File: src/rtl/mult_pkg.sv
// Shared types and sizing helpers for the shift-add multiplier.
// Optional signed mode is selected by the MULT_SIGNED_EN macro in the users of this package.
package mult_pkg;

    typedef enum logic [1:0] {
        IDLE = 2'b00,
        CALC = 2'b01,
        DONE = 2'b10
    } state_t;

    localparam int PROD_FACTOR = 2;

    function automatic int cnt_width(input int w);
        int c;
        c = $clog2(w);
        return (c < 1) ? 1 : c;
    endfunction

    function automatic int prod_width(input int w);
        return PROD_FACTOR * w;
    endfunction

endpackage

File: src/rtl/mult_shift_add_dp.sv
// Datapath: multiplicand register, accumulator, WIDTH+1-bit adder and right shifter.
// With MULT_SIGNED_EN, operand magnitudes are taken at load and the final product negated on request.
module mult_shift_add_dp
    import mult_pkg::*;
#(
    parameter int WIDTH = 8
) (
    input  logic                         clk,
    input  logic                         rst_n,
    input  logic                         load,
    input  logic                         step,
`ifdef MULT_SIGNED_EN
    input  logic                         negate,
    input  logic                         sgn,
`endif
    input  logic [WIDTH-1:0]             a,
    input  logic [WIDTH-1:0]             b,
    output logic [prod_width(WIDTH)-1:0] result
);

    localparam int PW = prod_width(WIDTH);

    logic [WIDTH-1:0] mcand_q, mcand_d;
    logic [PW-1:0]    acc_q, acc_d;
    logic [WIDTH-1:0] a_mag, b_mag;
    logic [WIDTH:0]   sum;
    logic [PW-1:0]    shifted;

`ifdef MULT_SIGNED_EN
    logic neg_q, neg_d;

    // Magnitude of the most negative value is 2^(WIDTH-1), which still fits unsigned.
    always_comb begin
        a_mag = (sgn && a[WIDTH-1]) ? WIDTH'(~a + 1'b1) : a;
        b_mag = (sgn && b[WIDTH-1]) ? WIDTH'(~b + 1'b1) : b;
        neg_d = neg_q;
        if (load) neg_d = sgn && (a[WIDTH-1] ^ b[WIDTH-1]);
    end

    always_ff @(posedge clk or negedge rst_n) begin
        if (!rst_n) neg_q <= 1'b0;
        else        neg_q <= neg_d;
    end
`else
    always_comb begin
        a_mag = a;
        b_mag = b;
    end
`endif

    always_comb begin
        sum     = {1'b0, acc_q[PW-1:WIDTH]} + (acc_q[0] ? {1'b0, mcand_q} : {(WIDTH+1){1'b0}});
        shifted = {sum, acc_q[WIDTH-1:1]};
`ifdef MULT_SIGNED_EN
        result  = (negate && neg_q) ? PW'(~shifted + 1'b1) : shifted;
`else
        result  = shifted;
`endif
    end

    always_comb begin
        mcand_d = mcand_q;
        acc_d   = acc_q;
        if (load) begin
            mcand_d = a_mag;
            acc_d   = {{WIDTH{1'b0}}, b_mag};
        end else if (step) begin
            acc_d   = shifted;
        end
    end

    always_ff @(posedge clk or negedge rst_n) begin
        if (!rst_n) begin
            mcand_q <= '0;
            acc_q   <= '0;
        end else begin
            mcand_q <= mcand_d;
            acc_q   <= acc_d;
        end
    end

endmodule

File: src/rtl/seq_shift_add_multiplier.sv
// Iterative radix-2 WIDTH x WIDTH multiplier with valid/ready on operands and product.
// Define MULT_SIGNED_EN to add the sgn port for two's complement operation.
module seq_shift_add_multiplier
    import mult_pkg::*;
#(
    parameter int WIDTH = 8
) (
    input  logic                   clk,
    input  logic                   rst_n,
    input  logic                   in_valid,
    output logic                   in_ready,
    input  logic [WIDTH-1:0]       a,
    input  logic [WIDTH-1:0]       b,
`ifdef MULT_SIGNED_EN
    input  logic                   sgn,
`endif
    output logic                   out_valid,
    input  logic                   out_ready,
    output logic [2*WIDTH-1:0]     p,
    output logic                   busy
);

    localparam int CW = cnt_width(WIDTH);
    localparam int PW = prod_width(WIDTH);

    state_t        state_q, state_d;
    logic [CW-1:0] cnt_q, cnt_d;
    logic [PW-1:0] p_q, p_d;
    logic          load, step, last;
    logic [PW-1:0] result;

    // Handshake: a transfer happens on a rising edge where valid and ready are both 1;
    // in_ready is high only in IDLE and out_valid only in DONE, so no same-cycle pop/push.
    always_comb begin
        state_d = state_q;
        cnt_d   = cnt_q;
        p_d     = p_q;
        load    = 1'b0;
        step    = 1'b0;
        last    = 1'b0;
        case (state_q)
            IDLE: begin
                if (in_valid) begin
                    load    = 1'b1;
                    cnt_d   = CW'(WIDTH - 1);
                    state_d = CALC;
                end
            end
            CALC: begin
                step = 1'b1;
                if (cnt_q == '0) begin
                    last    = 1'b1;
                    p_d     = result;
                    state_d = DONE;
                end else begin
                    cnt_d = cnt_q - CW'(1);
                end
            end
            DONE: begin
                if (out_ready) state_d = IDLE;
            end
            default: state_d = IDLE;
        endcase
    end

    always_ff @(posedge clk or negedge rst_n) begin
        if (!rst_n) begin
            state_q <= IDLE;
            cnt_q   <= '0;
            p_q     <= '0;
        end else begin
            state_q <= state_d;
            cnt_q   <= cnt_d;
            p_q     <= p_d;
        end
    end

    mult_shift_add_dp #(
        .WIDTH (WIDTH)
    ) u_dp (
        .clk    (clk),
        .rst_n  (rst_n),
        .load   (load),
        .step   (step),
`ifdef MULT_SIGNED_EN
        .negate (last),
        .sgn    (sgn),
`endif
        .a      (a),
        .b      (b),
        .result (result)
    );

    assign in_ready  = (state_q == IDLE);
    assign out_valid = (state_q == DONE);
    assign busy      = (state_q == CALC) || (state_q == DONE);
    assign p         = p_q;

endmodule

File: config.mk
export PLATFORM = ihp-sg13g2
export DESIGN_NAME = seq_shift_add_multiplier
export DESIGN_NICKNAME = d
export VERILOG_FILES = /design/src/rtl/mult_pkg.sv /design/src/rtl/mult_shift_add_dp.sv /design/src/rtl/seq_shift_add_multiplier.sv
export SDC_FILE = /design/constraint.sdc
export NUM_CORES = 1
export LEC_CHECK = 0
export BUFFER_PORTS_ARGS = -buffer_cell sg13g2_buf_4
export CORE_MARGIN = 20
export CORE_UTILIZATION = 57
export CTS_CLUSTER_SIZE = 6
export DETAILED_ROUTE_END_ITERATION = 8
export GPL_ROUTABILITY_DRIVEN = 0
export PLACE_DENSITY = 0.9
export SYNTH_ARGS = -nofsm -noshare
export SYNTH_HDL_FRONTEND = slang
export SYNTH_SLANG_ARGS = --single-unit
File: constraint.sdc
create_clock -name clk -period 1.75 [get_ports clk]
set_clock_uncertainty 0.1 [all_clocks]
set_input_delay 0.35 -clock clk [delete_from_list [all_inputs] [get_ports clk]]
set_output_delay 0.35 -clock clk [all_outputs]
set_load 0.01 [all_outputs]
File: ihp-sg13g2_excerpts/config.mk
# Excerpt of ihp-sg13g2/config.mk
# A value set with ?= is a default, which the design's own settings replace.
export DONT_USE_CELLS += \
sg13g2_lgcp_1 \
sg13g2_sighold \
sg13g2_slgcp_1 \
sg13g2_dfrbp_2
export MIN_ROUTING_LAYER    ?= Metal2
export MAX_ROUTING_LAYER    ?= Metal5
File: ihp-sg13g2_excerpts/tech.lef
# Excerpt of ihp-sg13g2/lef/sg13g2_tech.lef
LAYER Metal1
  TYPE ROUTING ;
  DIRECTION HORIZONTAL ;
  PITCH 0.42 ;
  WIDTH 0.16 ;
END Metal1
LAYER Metal2
  TYPE ROUTING ;
  DIRECTION VERTICAL ;
  PITCH 0.48 ;
  WIDTH 0.20 ;
END Metal2
LAYER Metal3
  TYPE ROUTING ;
  DIRECTION HORIZONTAL ;
  PITCH 0.42 ;
  WIDTH 0.20 ;
END Metal3
LAYER Metal4
  TYPE ROUTING ;
  DIRECTION VERTICAL ;
  PITCH 0.48 ;
  WIDTH 0.20 ;
END Metal4
LAYER Metal5
  TYPE ROUTING ;
  DIRECTION HORIZONTAL ;
  PITCH 0.42 ;
  WIDTH 0.20 ;
END Metal5
# Excerpt of ihp-sg13g2/lef/sg13g2_stdcell.lef
SITE CoreSite
  CLASS CORE ;
  SIZE 0.48 BY 3.78 ;
END CoreSite
File: ihp-sg13g2_excerpts/setRC.tcl
# Excerpt of ihp-sg13g2/setRC.tcl
# kohm/um and pF/um, for estimates until the routed wires are extracted.
set_layer_rc -layer Metal2 -resistance 2.53519E-03 -capacitance 1.69121E-04
set_layer_rc -layer Metal3 -resistance 1.54329E-03 -capacitance 1.82832E-04
set_layer_rc -layer Metal4 -resistance 6.31424E-04 -capacitance 1.66454E-04
set_layer_rc -layer Metal5 -resistance 6.84051E-04 -capacitance 8.57431E-05
set_wire_rc -signal -resistance 2.07259E-03 -capacitance 1.73072E-04
set_wire_rc -clock -resistance 2.48603E-03 -capacitance 1.44812E-04
File: ihp-sg13g2_excerpts/cells.lib
/* Excerpt of the cell library that the flow read, with its values unchanged. Cells: for some kinds
   of gate, the type with the most total area after synthesis of run 1. It also covers part of the
   worst setup path after layout of run 1. Delay tables are given for some arcs of that path, cut to
   the rows and columns near its slews and loads. Of an arc's conditions, only those that set its
   delay on the path are kept. Everything else is left out. */
/* ihp-sg13g2/lib/sg13g2_stdcell_typ_1p20V_25C.lib */
library (sg13g2_stdcell_typ_1p20V_25C) {
  delay_model : table_lookup;
  capacitive_load_unit (1,pf);
  leakage_power_unit : "1pW";
  time_unit : "1ns";
  voltage_unit : "1V";
  nom_temperature : 25;
  nom_voltage : 1.2;
  operating_conditions (sg13g2_stdcell_typ_1p20V_25C) {
    process : 1;
    temperature : 25;
    voltage : 1.2;
  }
  lu_table_template (TIMING_DELAY_7x7ds1) {
    variable_1 : input_net_transition;
    variable_2 : total_output_net_capacitance;
  }
  cell (sg13g2_a21o_1) {
    area : 12.7008;
    pin (X) {
      direction : "output";
      function : "((A1*A2)+B1)";
      timing () {
        related_pin : "A2";
        timing_sense : positive_unate;
        timing_type : combinational;
        when : "!B1";
        cell_fall (TIMING_DELAY_7x7ds1) {
          index_1 ("0.0186, 0.0966, 0.174");
          index_2 ("0.001, 0.0234");
          values ( \
            "0.100553, 0.165033", \
            "0.131804, 0.196942", \
            "0.153553, 0.220067" \
          );
        }
      }
    }
    pin (A1) {
      direction : "input";
      capacitance : 0.00271758;
      rise_capacitance : 0.00270998;
      fall_capacitance : 0.00272519;
    }
    pin (A2) {
      direction : "input";
      capacitance : 0.00280734;
      rise_capacitance : 0.00285139;
      fall_capacitance : 0.00276328;
    }
    pin (B1) {
      direction : "input";
      capacitance : 0.00263163;
      rise_capacitance : 0.00269596;
      fall_capacitance : 0.00256731;
    }
  }
  cell (sg13g2_dfrbpq_1) {
    area : 48.9888;
    cell_leakage_power : 510.516;
    pin (Q) {
      direction : "output";
      function : "IQ";
    }
    pin (CLK) {
      direction : "input";
      capacitance : 0.00276968;
      rise_capacitance : 0.00296935;
      fall_capacitance : 0.00253673;
    }
    pin (D) {
      direction : "input";
      capacitance : 0.00141962;
      rise_capacitance : 0.00140953;
      fall_capacitance : 0.00142972;
    }
    pin (RESET_B) {
      direction : "input";
      capacitance : 0.00508666;
      rise_capacitance : 0.00509659;
      fall_capacitance : 0.00507838;
    }
    ff (IQ,IQN) {
      clear : "RESET_B'";
      clocked_on : "CLK";
      next_state : "D";
    }
  }
  cell (sg13g2_mux2_1) {
    area : 18.144;
    cell_leakage_power : 246.339;
    pin (X) {
      direction : "output";
      function : "(!S*A0)+(S*A1)";
      timing () {
        related_pin : "S";
        timing_sense : negative_unate;
        timing_type : combinational;
        when : "(A0 * !A1)";
        cell_fall (TIMING_DELAY_7x7ds1) {
          index_1 ("0.174, 0.3294");
          index_2 ("0.001, 0.0234");
          values ( \
            "0.193266, 0.259153", \
            "0.223782, 0.289763" \
          );
        }
      }
    }
    pin (A0) {
      direction : "input";
      capacitance : 0.00278055;
      rise_capacitance : 0.00282301;
      fall_capacitance : 0.00273808;
    }
    pin (A1) {
      direction : "input";
      capacitance : 0.00288461;
      rise_capacitance : 0.0029269;
      fall_capacitance : 0.00284232;
    }
    pin (S) {
      direction : "input";
      capacitance : 0.00505031;
      rise_capacitance : 0.00509659;
      fall_capacitance : 0.00500403;
    }
  }
  cell (sg13g2_nand2_1) {
    area : 7.2576;
    cell_leakage_power : 81.2456;
    pin (Y) {
      direction : "output";
      function : "!(A*B)";
    }
    pin (A) {
      direction : "input";
      capacitance : 0.00288593;
      rise_capacitance : 0.00292764;
      fall_capacitance : 0.00284422;
    }
    pin (B) {
      direction : "input";
      capacitance : 0.00297812;
      rise_capacitance : 0.00309603;
      fall_capacitance : 0.0028602;
    }
  }
  cell (sg13g2_nand3_1) {
    area : 9.072;
    pin (Y) {
      direction : "output";
      function : "!(A*B*C)";
      timing () {
        related_pin : "B";
        timing_sense : negative_unate;
        timing_type : combinational;
        cell_rise (TIMING_DELAY_7x7ds1) {
          index_1 ("0.0186, 0.0966, 0.174");
          index_2 ("0.001, 0.0234");
          values ( \
            "0.0295372, 0.0930953", \
            "0.057047, 0.136423", \
            "0.0721303, 0.171405" \
          );
        }
      }
    }
    pin (A) {
      direction : "input";
      capacitance : 0.00287977;
      rise_capacitance : 0.00291574;
      fall_capacitance : 0.0028438;
    }
    pin (B) {
      direction : "input";
      capacitance : 0.00300949;
      rise_capacitance : 0.00311491;
      fall_capacitance : 0.00290407;
    }
    pin (C) {
      direction : "input";
      capacitance : 0.00297917;
      rise_capacitance : 0.00310025;
      fall_capacitance : 0.00285809;
    }
  }
  cell (sg13g2_nor3_1) {
    area : 9.072;
    pin (Y) {
      direction : "output";
      function : "!(A+B+C)";
      timing () {
        related_pin : "B";
        timing_sense : negative_unate;
        timing_type : combinational;
        cell_fall (TIMING_DELAY_7x7ds1) {
          index_1 ("0.3294, 0.6408");
          index_2 ("0.001, 0.0234");
          values ( \
            "0.0924749, 0.211859", \
            "0.12004, 0.28928" \
          );
        }
      }
    }
    pin (A) {
      direction : "input";
      capacitance : 0.00301098;
      rise_capacitance : 0.00297013;
      fall_capacitance : 0.00305182;
    }
    pin (B) {
      direction : "input";
      capacitance : 0.00302226;
      rise_capacitance : 0.00301265;
      fall_capacitance : 0.00303188;
    }
    pin (C) {
      direction : "input";
      capacitance : 0.00289876;
      rise_capacitance : 0.00297618;
      fall_capacitance : 0.00282134;
    }
  }
  cell (sg13g2_o21ai_1) {
    area : 9.072;
    cell_leakage_power : 126.64;
    pin (Y) {
      direction : "output";
      function : "!((A1+A2)*B1)";
    }
    pin (A1) {
      direction : "input";
      capacitance : 0.00337155;
      rise_capacitance : 0.00346418;
      fall_capacitance : 0.00327892;
    }
    pin (A2) {
      direction : "input";
      capacitance : 0.0033406;
      rise_capacitance : 0.00352754;
      fall_capacitance : 0.00315366;
    }
    pin (B1) {
      direction : "input";
      capacitance : 0.00320963;
      rise_capacitance : 0.00329962;
      fall_capacitance : 0.00311964;
    }
  }
}
* Word-level counts from Yosys, hierarchy flattened *
Index checks and enable logic that the tools add are counted.

storage, ports and cells
  bits in writable memories = 0
  logic and storage cells = 34
  memories kept = 0
  ROM bits = 0
  latch bits = 0
  bits in registers = 45

operators by class
  equality and inequality tests = 6
  multipliers = 0
  bitwise gates (word level) = 0
  mux-type cells = 13
  reduce and logical (&&, ||, !) cells = 8
  add/subtract/negate cells = 2
  div/mod/pow operators = 0
  $lt $le $gt $ge = 0
  shift-type cells = 0

operators with widths
  operator             count
  $mux 16              2
  $add 8x9->9          1
  $mux 8               1
  $mux 2               3
  $mux 3               2
  $ne 2x2->1 const B   3
  $pmux 2 s3           1
  $pmux 3 s2           1
  $reduce_and 3->1     2
  $reduce_bool 2->1    2
  $logic_not 3->1      1
  $mux 1               3
  $sub 3x1->3 const B  1
  $eq 2x1->1 const B   1
  $eq 2x2->1 const B   1
  $logic_not 2->1      1
  $ne 2x1->1 const B   1
  $reduce_and 2->1     1
  $logic_or 1x1->1     1

* Depth between registers and ports, before layout *
Gate-level depths: netlist of run 1.

  depth in word-level cells = 4
  gate-level depth with buffers = 8
  depth with buffers taken out = 6

* By module *
A second synthesis of run 1 with hierarchy kept.

second synthesis, totals
  cells, all modules = 261
  area, all modules = 4416.1 um^2

modules (own cells, without submodules)
  module                    cells an instance  area each (um^2)  sequential area each (um^2)  times used
  mult_shift_add_dp         197                2850.3            1175.7                       1
  seq_shift_add_multiplier  64                 1565.8            1028.8                       1

* Least setup slack after synthesis of run 1 *
No wires, ideal clock.

  path type = reg2reg
  start point = register u_dp.acc_q[8]
  end point = register p_q[13], in the netlist p[13]
  arrival time = 1.086 ns
  buffers on the path = 0
  period minus slack after synthesis = 1.306 ns
  stages on the path, launching flop included = 7
  slack = 0.444 ns
  library setup time = 0.120 ns
  cell sequence = dfrbpq_1 a21o_1 a221oi_1 nor3_1 o21ai_1 mux2_1 nand3_1

between the ends
  word-level cells in the longest chain between the ends = 1

ends and longest elaborated chain
  element                   line                            RTL
  start: declaration        mult_shift_add_dp.sv:24         logic [PW-1:0] acc_q, acc_d;
  start signal: assignment  mult_shift_add_dp.sv:75         acc_q <= '0;
  start signal: assignment  mult_shift_add_dp.sv:78         acc_q <= acc_d;
  $add 8x9->9               mult_shift_add_dp.sv:52         sum = {1'b0, acc_q[PW-1:WIDTH]} + (acc_q[0] ? {1'b0, mcand_q} : {(WIDTH+1){1'b0}});
  end signal: assignment    seq_shift_add_multiplier.sv:74  p_q <= p_d;
  end: declaration          seq_shift_add_multiplier.sv:28  logic [PW-1:0] p_q, p_d;

Every way passes these cells.
A chain may end at the register's enable or synchronous reset.

* Worst setup path after layout of run 1 *
  start point = register u_dp.acc_q[8]
  end point = register u_dp.acc_q[13]

between the ends
  word-level cells in the longest chain between the ends = 3

ends and longest elaborated chain
  element      line                     RTL
  $add 8x9->9  mult_shift_add_dp.sv:52
  $mux 16      mult_shift_add_dp.sv:67  end else if (step) begin
  $mux 16      mult_shift_add_dp.sv:64  if (load) begin

Every way passes these cells. The select of a mux whose other input is x is not followed.

* The excerpt's cells in the synthesized netlist of run 1 *
cells by type
  cell type         count  area of all instances (um^2)
  dfrbpq_1          45     2204.5
  nand2_1           47     341.1
  mux2_1            15     272.2
  o21ai_1           25     226.8
  nand3_1           16     145.2
  a21o_1            6      76.2
  nor3_1            7      63.5
  other types (20)  90     946.7
  all cells         251    4276.1

* Cell delays on the worst setup path of the routed design of run 1 *
Loads are pin plus wire capacitance. Wire resistance can move a delay away from a plain table lookup.

start of the path
  path type = reg2reg
  launch clock arrival = 0.2228 ns

arcs
  cell type  arc       edge in and out  input wire delay (ns)  input transition (ns)  fanout  load capacitance (pF)  arc delay (ns)  arrival at the output (ns)
  dfrbpq_1   CLK to Q  rise to fall     0.0000                 0.0429                 5       0.0212                 0.2155          0.4383
  a21o_1     A2 to X   fall to fall     0.0001                 0.0728                 2       0.0081                 0.1429          0.5813
  a221oi_1   B2 to Y   fall to rise     0.0001                 0.0414                 6       0.0263                 0.3410          0.9224
  nor3_1     B to Y    rise to fall     0.0005                 0.3801                 1       0.0049                 0.1189          1.0418
  o21ai_1    A1 to Y   fall to rise     0.0000                 0.0862                 3       0.0196                 0.2244          1.2663
  mux2_1     S to X    rise to fall     0.0002                 0.2218                 1       0.0042                 0.2119          1.4784
  nand3_1    B to Y    fall to rise     0.0000                 0.0388                 1       0.0020                 0.0397          1.5181

at the end point
  arrival time = 1.5181 ns
  required time = 1.7580 ns
  slack = 0.2399 ns

==> impl_metrics.env, run 1 <==
export IMPL_nNetsFinal=328
export IMPL_worst_pin_slew_ns=0.380
export IMPL_yosysTopAreaCellShare_pct=51.6
export IMPL_grt_util_all_layers_pct=7.09
export IMPL_grt_max_degree=9
export IMPL_ys_warnings_count=1
export IMPL_yosysUniqueCellTypes=27
export IMPL_drt_vias_per_instance=6.30
export IMPL_rows=22
export IMPL_htreeDepth=3
export IMPL_synth_seq_cells=45
export IMPL_critPathBufInv=0
export IMPL_drc_errors=0
export IMPL_cp_arrival_ns=1.52
export IMPL_wl_per_cell_um=25.3
export IMPL_power_uw=4230
export IMPL_powerDensity_nw_per_um2=848
export IMPL_synthTopCellsByArea="dfrbpq_1 52%, nand2_1 8.0%, mux2_1 6.4%"
export IMPL_grt_pass1_wl_mm=12.6
export IMPL_synth_ff_type="dfrbpq_1"
export IMPL_cp_required_ns=1.76
export IMPL_die_h_um=127
export IMPL_drv_fanout=0
export IMPL_worstPathMaxFanout=6
export IMPL_syn_to_final_growth_pct=16.7
export IMPL_numCtsBuffers=9
export IMPL_start_util_pct=59.5
export IMPL_cts_setup_buffers=0
export IMPL_critPathTopFamily="compound AO/OA/AOI/OAI gates"
export IMPL_relSlewSlack_pct=84.8
export IMPL_first_global_vias=2018
export IMPL_antenna_found_initial=0
export IMPL_die_area_um2=16000
export IMPL_register_area_um2=2200
export IMPL_clkTransAtPathRegs_ns=0.04
export IMPL_place_hpwl_mm=6.22
export IMPL_critPathLaunchType="register"
export IMPL_hold_path_startpoint="a[4]"
export IMPL_power_leakage_uw=0.172
export IMPL_core_um2=7190
export IMPL_pin_count=39
export IMPL_num_vias=1947
export IMPL_synth_most_common_cell="nand2_1"
export IMPL_reg2regPathDepth=6
export IMPL_clockRootBuffer="buf_4"
export IMPL_fmax_mhz=662
export IMPL_vdd_ir_drop_max_mv=4.69
export IMPL_nWellTaps=0
export IMPL_fillers=324
export IMPL_drv_cap=0
export IMPL_worstHoldPathCells=3
export IMPL_fp_dieW_um=127
export IMPL_hold_slack_ns=0.181
export IMPL_status="completed"
export IMPL_drtIter0Drc=117
export IMPL_crit_reg2reg_launch="u_dp.acc_q[8]"
export IMPL_cp_num_cells=6
export IMPL_synth_area_leader_cell="dfrbpq_1"
export IMPL_drtPass1Iterations=4
export IMPL_fin_crit_ns=1.51
export IMPL_netlist_instances=251
export IMPL_cp_startpoint="u_dp.acc_q[8]"
export IMPL_synth_area_um2=4280
export IMPL_report_final_hold_viol_count=0
export IMPL_fin_setup_tns_ns=0
export IMPL_multiInputGateArea_um2=1900
export IMPL_crit_chain="a21o_1 > a221oi_1 > nor3_1 > o21ai_1 > mux2_1 > nand3_1"
export IMPL_synth_seq_area_share_pct=51.6
export IMPL_cts_num_sinks=45
export IMPL_synthTopCellsByCount="47 x nand2_1, 45 x dfrbpq_1, 25 x o21ai_1, 16 x nand3_1, 15 x mux2_1"
export IMPL_wl_mm=7.83
export IMPL_rsz0062_at_grt="no"
export IMPL_end_kind="register"
export IMPL_diodes=0
export IMPL_min_delay_path_class="in -> reg"
export IMPL_drive_gt1_share_pct=16.5
export IMPL_synth_avg_cell_area_um2=17.0
export IMPL_cts_resized=0
export IMPL_fin_crit_sh_pct=86.3
export IMPL_critical_path_slowest_cell="a221oi_1"
export IMPL_critical_path_max_stage_delay_ns=0.34
export IMPL_antenna_left=0
export IMPL_cts_hold_buffers_added=0
export IMPL_clk_latency_ns=0.23
export IMPL_setup_viol=0
export IMPL_overflow=0
export IMPL_clock_path_buffers=2
export IMPL_synth_fp_nets=271
export IMPL_slew_viol_final=0
export IMPL_cts_tree="built"
export IMPL_io_buffers=38
export IMPL_worstSetupPathType="reg -> reg"
## final timing paths
path / to / slack, ns
worst max register to register: u_dp.acc_q[13] / 0.24
worst min-delay path: u_dp.mcand_q[4] / 0.18
worst max-delay path: u_dp.acc_q[13] / 0.24
min in group asynchronous: p[11] / 0.23
worst min register to register: p[14] / 0.19
max in group asynchronous: u_dp.mcand_q[6] / 0.87
## cell usage in the layout, fill, tap and decap left out, drive strengths merged
cell | netlist | layout
a21o | 6 | 6
a21oi | 6 | 6
a221oi | 4 | 4
a22oi | 12 | 12
and2 | 2 | 2
and3 | 1 | 1
and4 | 2 | 2
buf | 14 | 69
dfrbpq | 45 | 45
inv | 5 | 8
mux2 | 15 | 15
nand2 | 47 | 47
nand2b | 4 | 4
nand3 | 16 | 16
nand3b | 2 | 2
nand4 | 4 | 4
nor2 | 13 | 13
nor2b | 3 | 3
nor3 | 7 | 7
o21ai | 25 | 25
or2 | 4 | 4
or3 | 2 | 2
xnor2 | 6 | 6
xor2 | 6 | 6
## cell families (layout without fill, tap and decap cells)
| logic type | Yosys count | in the layout | synth area share, % |
|---|---|---|---|
| AOI/OAI and AO/OA | 53 | 53 | 12.8 |
| xor gates and xnor gates | 12 | 12 | 4.07 |
| buffers and inverters | 19 | 77 | 4.07 |
| DFF | 45 | 45 | 51.6 |
| muxes | 15 | 15 | 6.36 |
| and+or+nand+nor | 107 | 107 | 21.2 |
## flip-flops by register name, summed over array words and instances, names as in the netlist
name,cells
p,16
u_dp.acc_q,16
u_dp.mcand_q,8
cnt_q,3
state_q,2
## cell type report
type,instances,share of cell area (%)
Inverter,5,0.545
Clock inverter,3,0.327
Timing Repair Buffer,60,14.3
Multi-Input combinational cell,187,38.0
Clock buffer,9,2.62
Sequential cell,45,44.2
## tightest hold or removal path, stage by stage
cell	delay, ns
buf_4	0.06
nand2_1	0.03
o21ai_1	0.04
## through the flow
| stage | instance area, µm² | utilization (%) | instances | setup WS [ns] |
|---|---|---|---|---|
| after CTS | 4990 | 69.4 | 309 | 0.257 |
| after global routing | 4990 | 69.4 | 309 | 0.108 |
| after detailed placement | 4840 | 67.4 | 297 | 0.272 |
| after floorplan | 4280 | - | 251 | 0.444 |
| after global placement | 4840 | 67.4 | 297 | 0.292 |
| final | 4990 | 69.4 | 309 | 0.240 |
## per-layer routing
layer	vias up	track usage [%]	routed length, µm
Metal2	884	18.1	4240
Metal4	0	0.179	217
Metal5	-	0	0
Metal3	38	11.0	3370
Metal1	1025	-	-
## power by group
group | internal, µW | switching [µW]
clock network | 194 | 223
logic | 713 | 796
registers | 2040 | 266
total | 2950 | 1290
Power figures use the tool's default switching activity.
==> inputs of run 2 (changes only) <==
--- a/config.mk
+++ b/config.mk
@@ -6,6 +6,7 @@
 export NUM_CORES = 1
 export LEC_CHECK = 0
 export BUFFER_PORTS_ARGS = -buffer_cell sg13g2_buf_4
+export CORE_ASPECT_RATIO = 0.9
 export CORE_MARGIN = 20
 export CORE_UTILIZATION = 57
 export CTS_CLUSTER_SIZE = 6
==> impl_metrics.env, run 2 (synthesized netlist as in run 1, its figures left out) <==
export IMPL_clk_latency_ns=0.23
export IMPL_overflow=0
export IMPL_power_switching_share_pct=30.3
export IMPL_min_to="state_q[1]"
export IMPL_wl_metal4_um=275
export IMPL_status="completed"
export IMPL_drv_cap=0
export IMPL_fp_dieW_um=131
export IMPL_fin_setup_tns_ns=0
export IMPL_htreeDepth=3
export IMPL_wl_per_cell_um=25.2
export IMPL_powerDensity_nw_per_um2=847
export IMPL_cp_required_ns=1.76
export IMPL_setup_viol=0
export IMPL_fin_crit_ns=1.48
export IMPL_multiInputGateArea_um2=1900
export IMPL_critPathLaunchType="register"
export IMPL_dp_cells=300
export IMPL_cts_setup_buffers=0
export IMPL_slew_viol_final=0
export IMPL_worstPathMaxFanout=6
export IMPL_drtPass1Iterations=4
export IMPL_cts_tree="built"
export IMPL_diodes=0
export IMPL_antenna_left=0
export IMPL_final_core_util_pct=69.6
export IMPL_fin_crit_sh_pct=84.8
export IMPL_hold_path_startpoint="out_ready"
export IMPL_clockPowerShare_pct=9.6
export IMPL_metal3_length_mm=3.50
export IMPL_fmax_mhz=674
export IMPL_drc_errors=0
export IMPL_core_um2=7200
export IMPL_worst_pin_slew_ns=0.360
export IMPL_rrSetupSlack_ns=0.27
export IMPL_grt_max_degree=9
export IMPL_crit_reg2reg_launch="u_dp.acc_q[8]"
export IMPL_syn_to_final_growth_pct=17.2
export IMPL_start_util_pct=59.4
export IMPL_num_vias=2024
export IMPL_wl_mm=7.86
export IMPL_mostFrequentLayoutCells="47 x nand2_1, 47 x buf_4, 45 x dfrbpq_1"
export IMPL_cts_hold_buffers_added=0
export IMPL_p_int_uw=2960
export IMPL_drt_vias_per_instance=6.49
export IMPL_clockRootBuffer="buf_4"
export IMPL_drive_gt1_share_pct=16.3
export IMPL_wirelength_metal2_mm=4.09
export IMPL_io_buffers=38
export IMPL_antenna_found_initial=0
export IMPL_placed_area_um2=4860
export IMPL_place_hpwl_mm=6.19
export IMPL_grt_pass1_wl_mm=12.8
export IMPL_worstHoldPathCells=2
export IMPL_pin_count=39
export IMPL_die_area_um2=16000
export IMPL_first_global_vias=2017
export IMPL_clock_path_buffers=2
export IMPL_reg2regPathDepth=6
export IMPL_cts_num_sinks=45
export IMPL_relSlewSlack_pct=85.6
export IMPL_design_area_um2=5010
export IMPL_min_delay_path_class="in -> reg"
export IMPL_nNetsFinal=331
export IMPL_die_h_um=122
export IMPL_numCtsBuffers=9
export IMPL_power_leakage_uw=0.170
export IMPL_grt_util_all_layers_pct=7.28
export IMPL_r2r_end="u_dp.acc_q[13]"
export IMPL_drtIter0Drc=138
export IMPL_drv_fanout=0
export IMPL_p_switching_uw=1290
export IMPL_register_area_um2=2200
export IMPL_layout_cells_non_filler=312
export IMPL_cts_resized=0
export IMPL_rsz0062_at_grt="no"
export IMPL_end_kind="register"
export IMPL_vdd_ir_drop_max_mv=9.59
export IMPL_worstSetupPathType="reg -> reg"
export IMPL_pwr_share_seq_pct=54.5
export IMPL_clkTransAtPathRegs_ns=0.05
export IMPL_report_final_hold_viol_count=0
export IMPL_cp_arrival_ns=1.50
export IMPL_fillers=342
export IMPL_p_comb_share_pct=35.9
export IMPL_rows=21
export IMPL_nWellTaps=0
export IMPL_power_uw=4240
-- run 2: layout make-up --
class                   count  area share, %
flip-flops and latches     45           44.0
multi-input cells         187           37.9
repair buffers             63           14.7
clock buffers               9           2.61
inverters                   5          0.543
clock inverters             3          0.326
-- run 2: per-stage QoR --
stage / hold slack [ns] / setup slack [ns]
floorplan: 0.177 / 0.444
global placement: 0.174 / 0.329
detailed placement: 0.178 / 0.289
CTS: 0.167 / 0.280
global route: 0.151 / 0.134
finish: 0.178 / 0.266
-- run 2: power by group through the flow --
stage	Sequential (µW)	Combinational [µW]	Clock (µW)
4_1_cts	2310	1520	420
3_3_place_gp	2310	1460	0
6_report	2310	1520	409
3_5_place_dp	2330	1520	0
2_1_floorplan	2260	1040	0
5_1_grt	2360	1670	463
-- run 2: layer usage --
layer	vias up	track usage [%]	part of all wire, %
Metal1	1034	-	-
Metal2	932	19.9	52
Metal3	58	10.6	45
Metal4	0	0.0619	3.5
Metal5	-	0	0
-- run 2: worst max-delay path by stage --
stage / start / end / slack [ns] / cells past startpoint
2_1_floorplan: u_dp.acc_q[8] / p[13] / 0.44 / 6
3_3_place_gp: u_dp.acc_q[8] / u_dp.acc_q[13] / 0.33 / 6
3_5_place_dp: u_dp.acc_q[8] / u_dp.acc_q[13] / 0.29 / 6
4_1_cts: u_dp.acc_q[8] / p[13] / 0.28 / 6
5_1_grt: u_dp.acc_q[8] / p[13] / 0.13 / 6
6_report: u_dp.acc_q[8] / u_dp.acc_q[13] / 0.27 / 6
-- run 2: worst max-delay path, stage by stage, from the launching register on --
cell and delay, ns:
dfrbpq_1 0.22, a21o_1 0.14, a221oi_1 0.33, nor3_1 0.11, o21ai_1 0.21, mux2_1 0.21
nand3_1 0.04
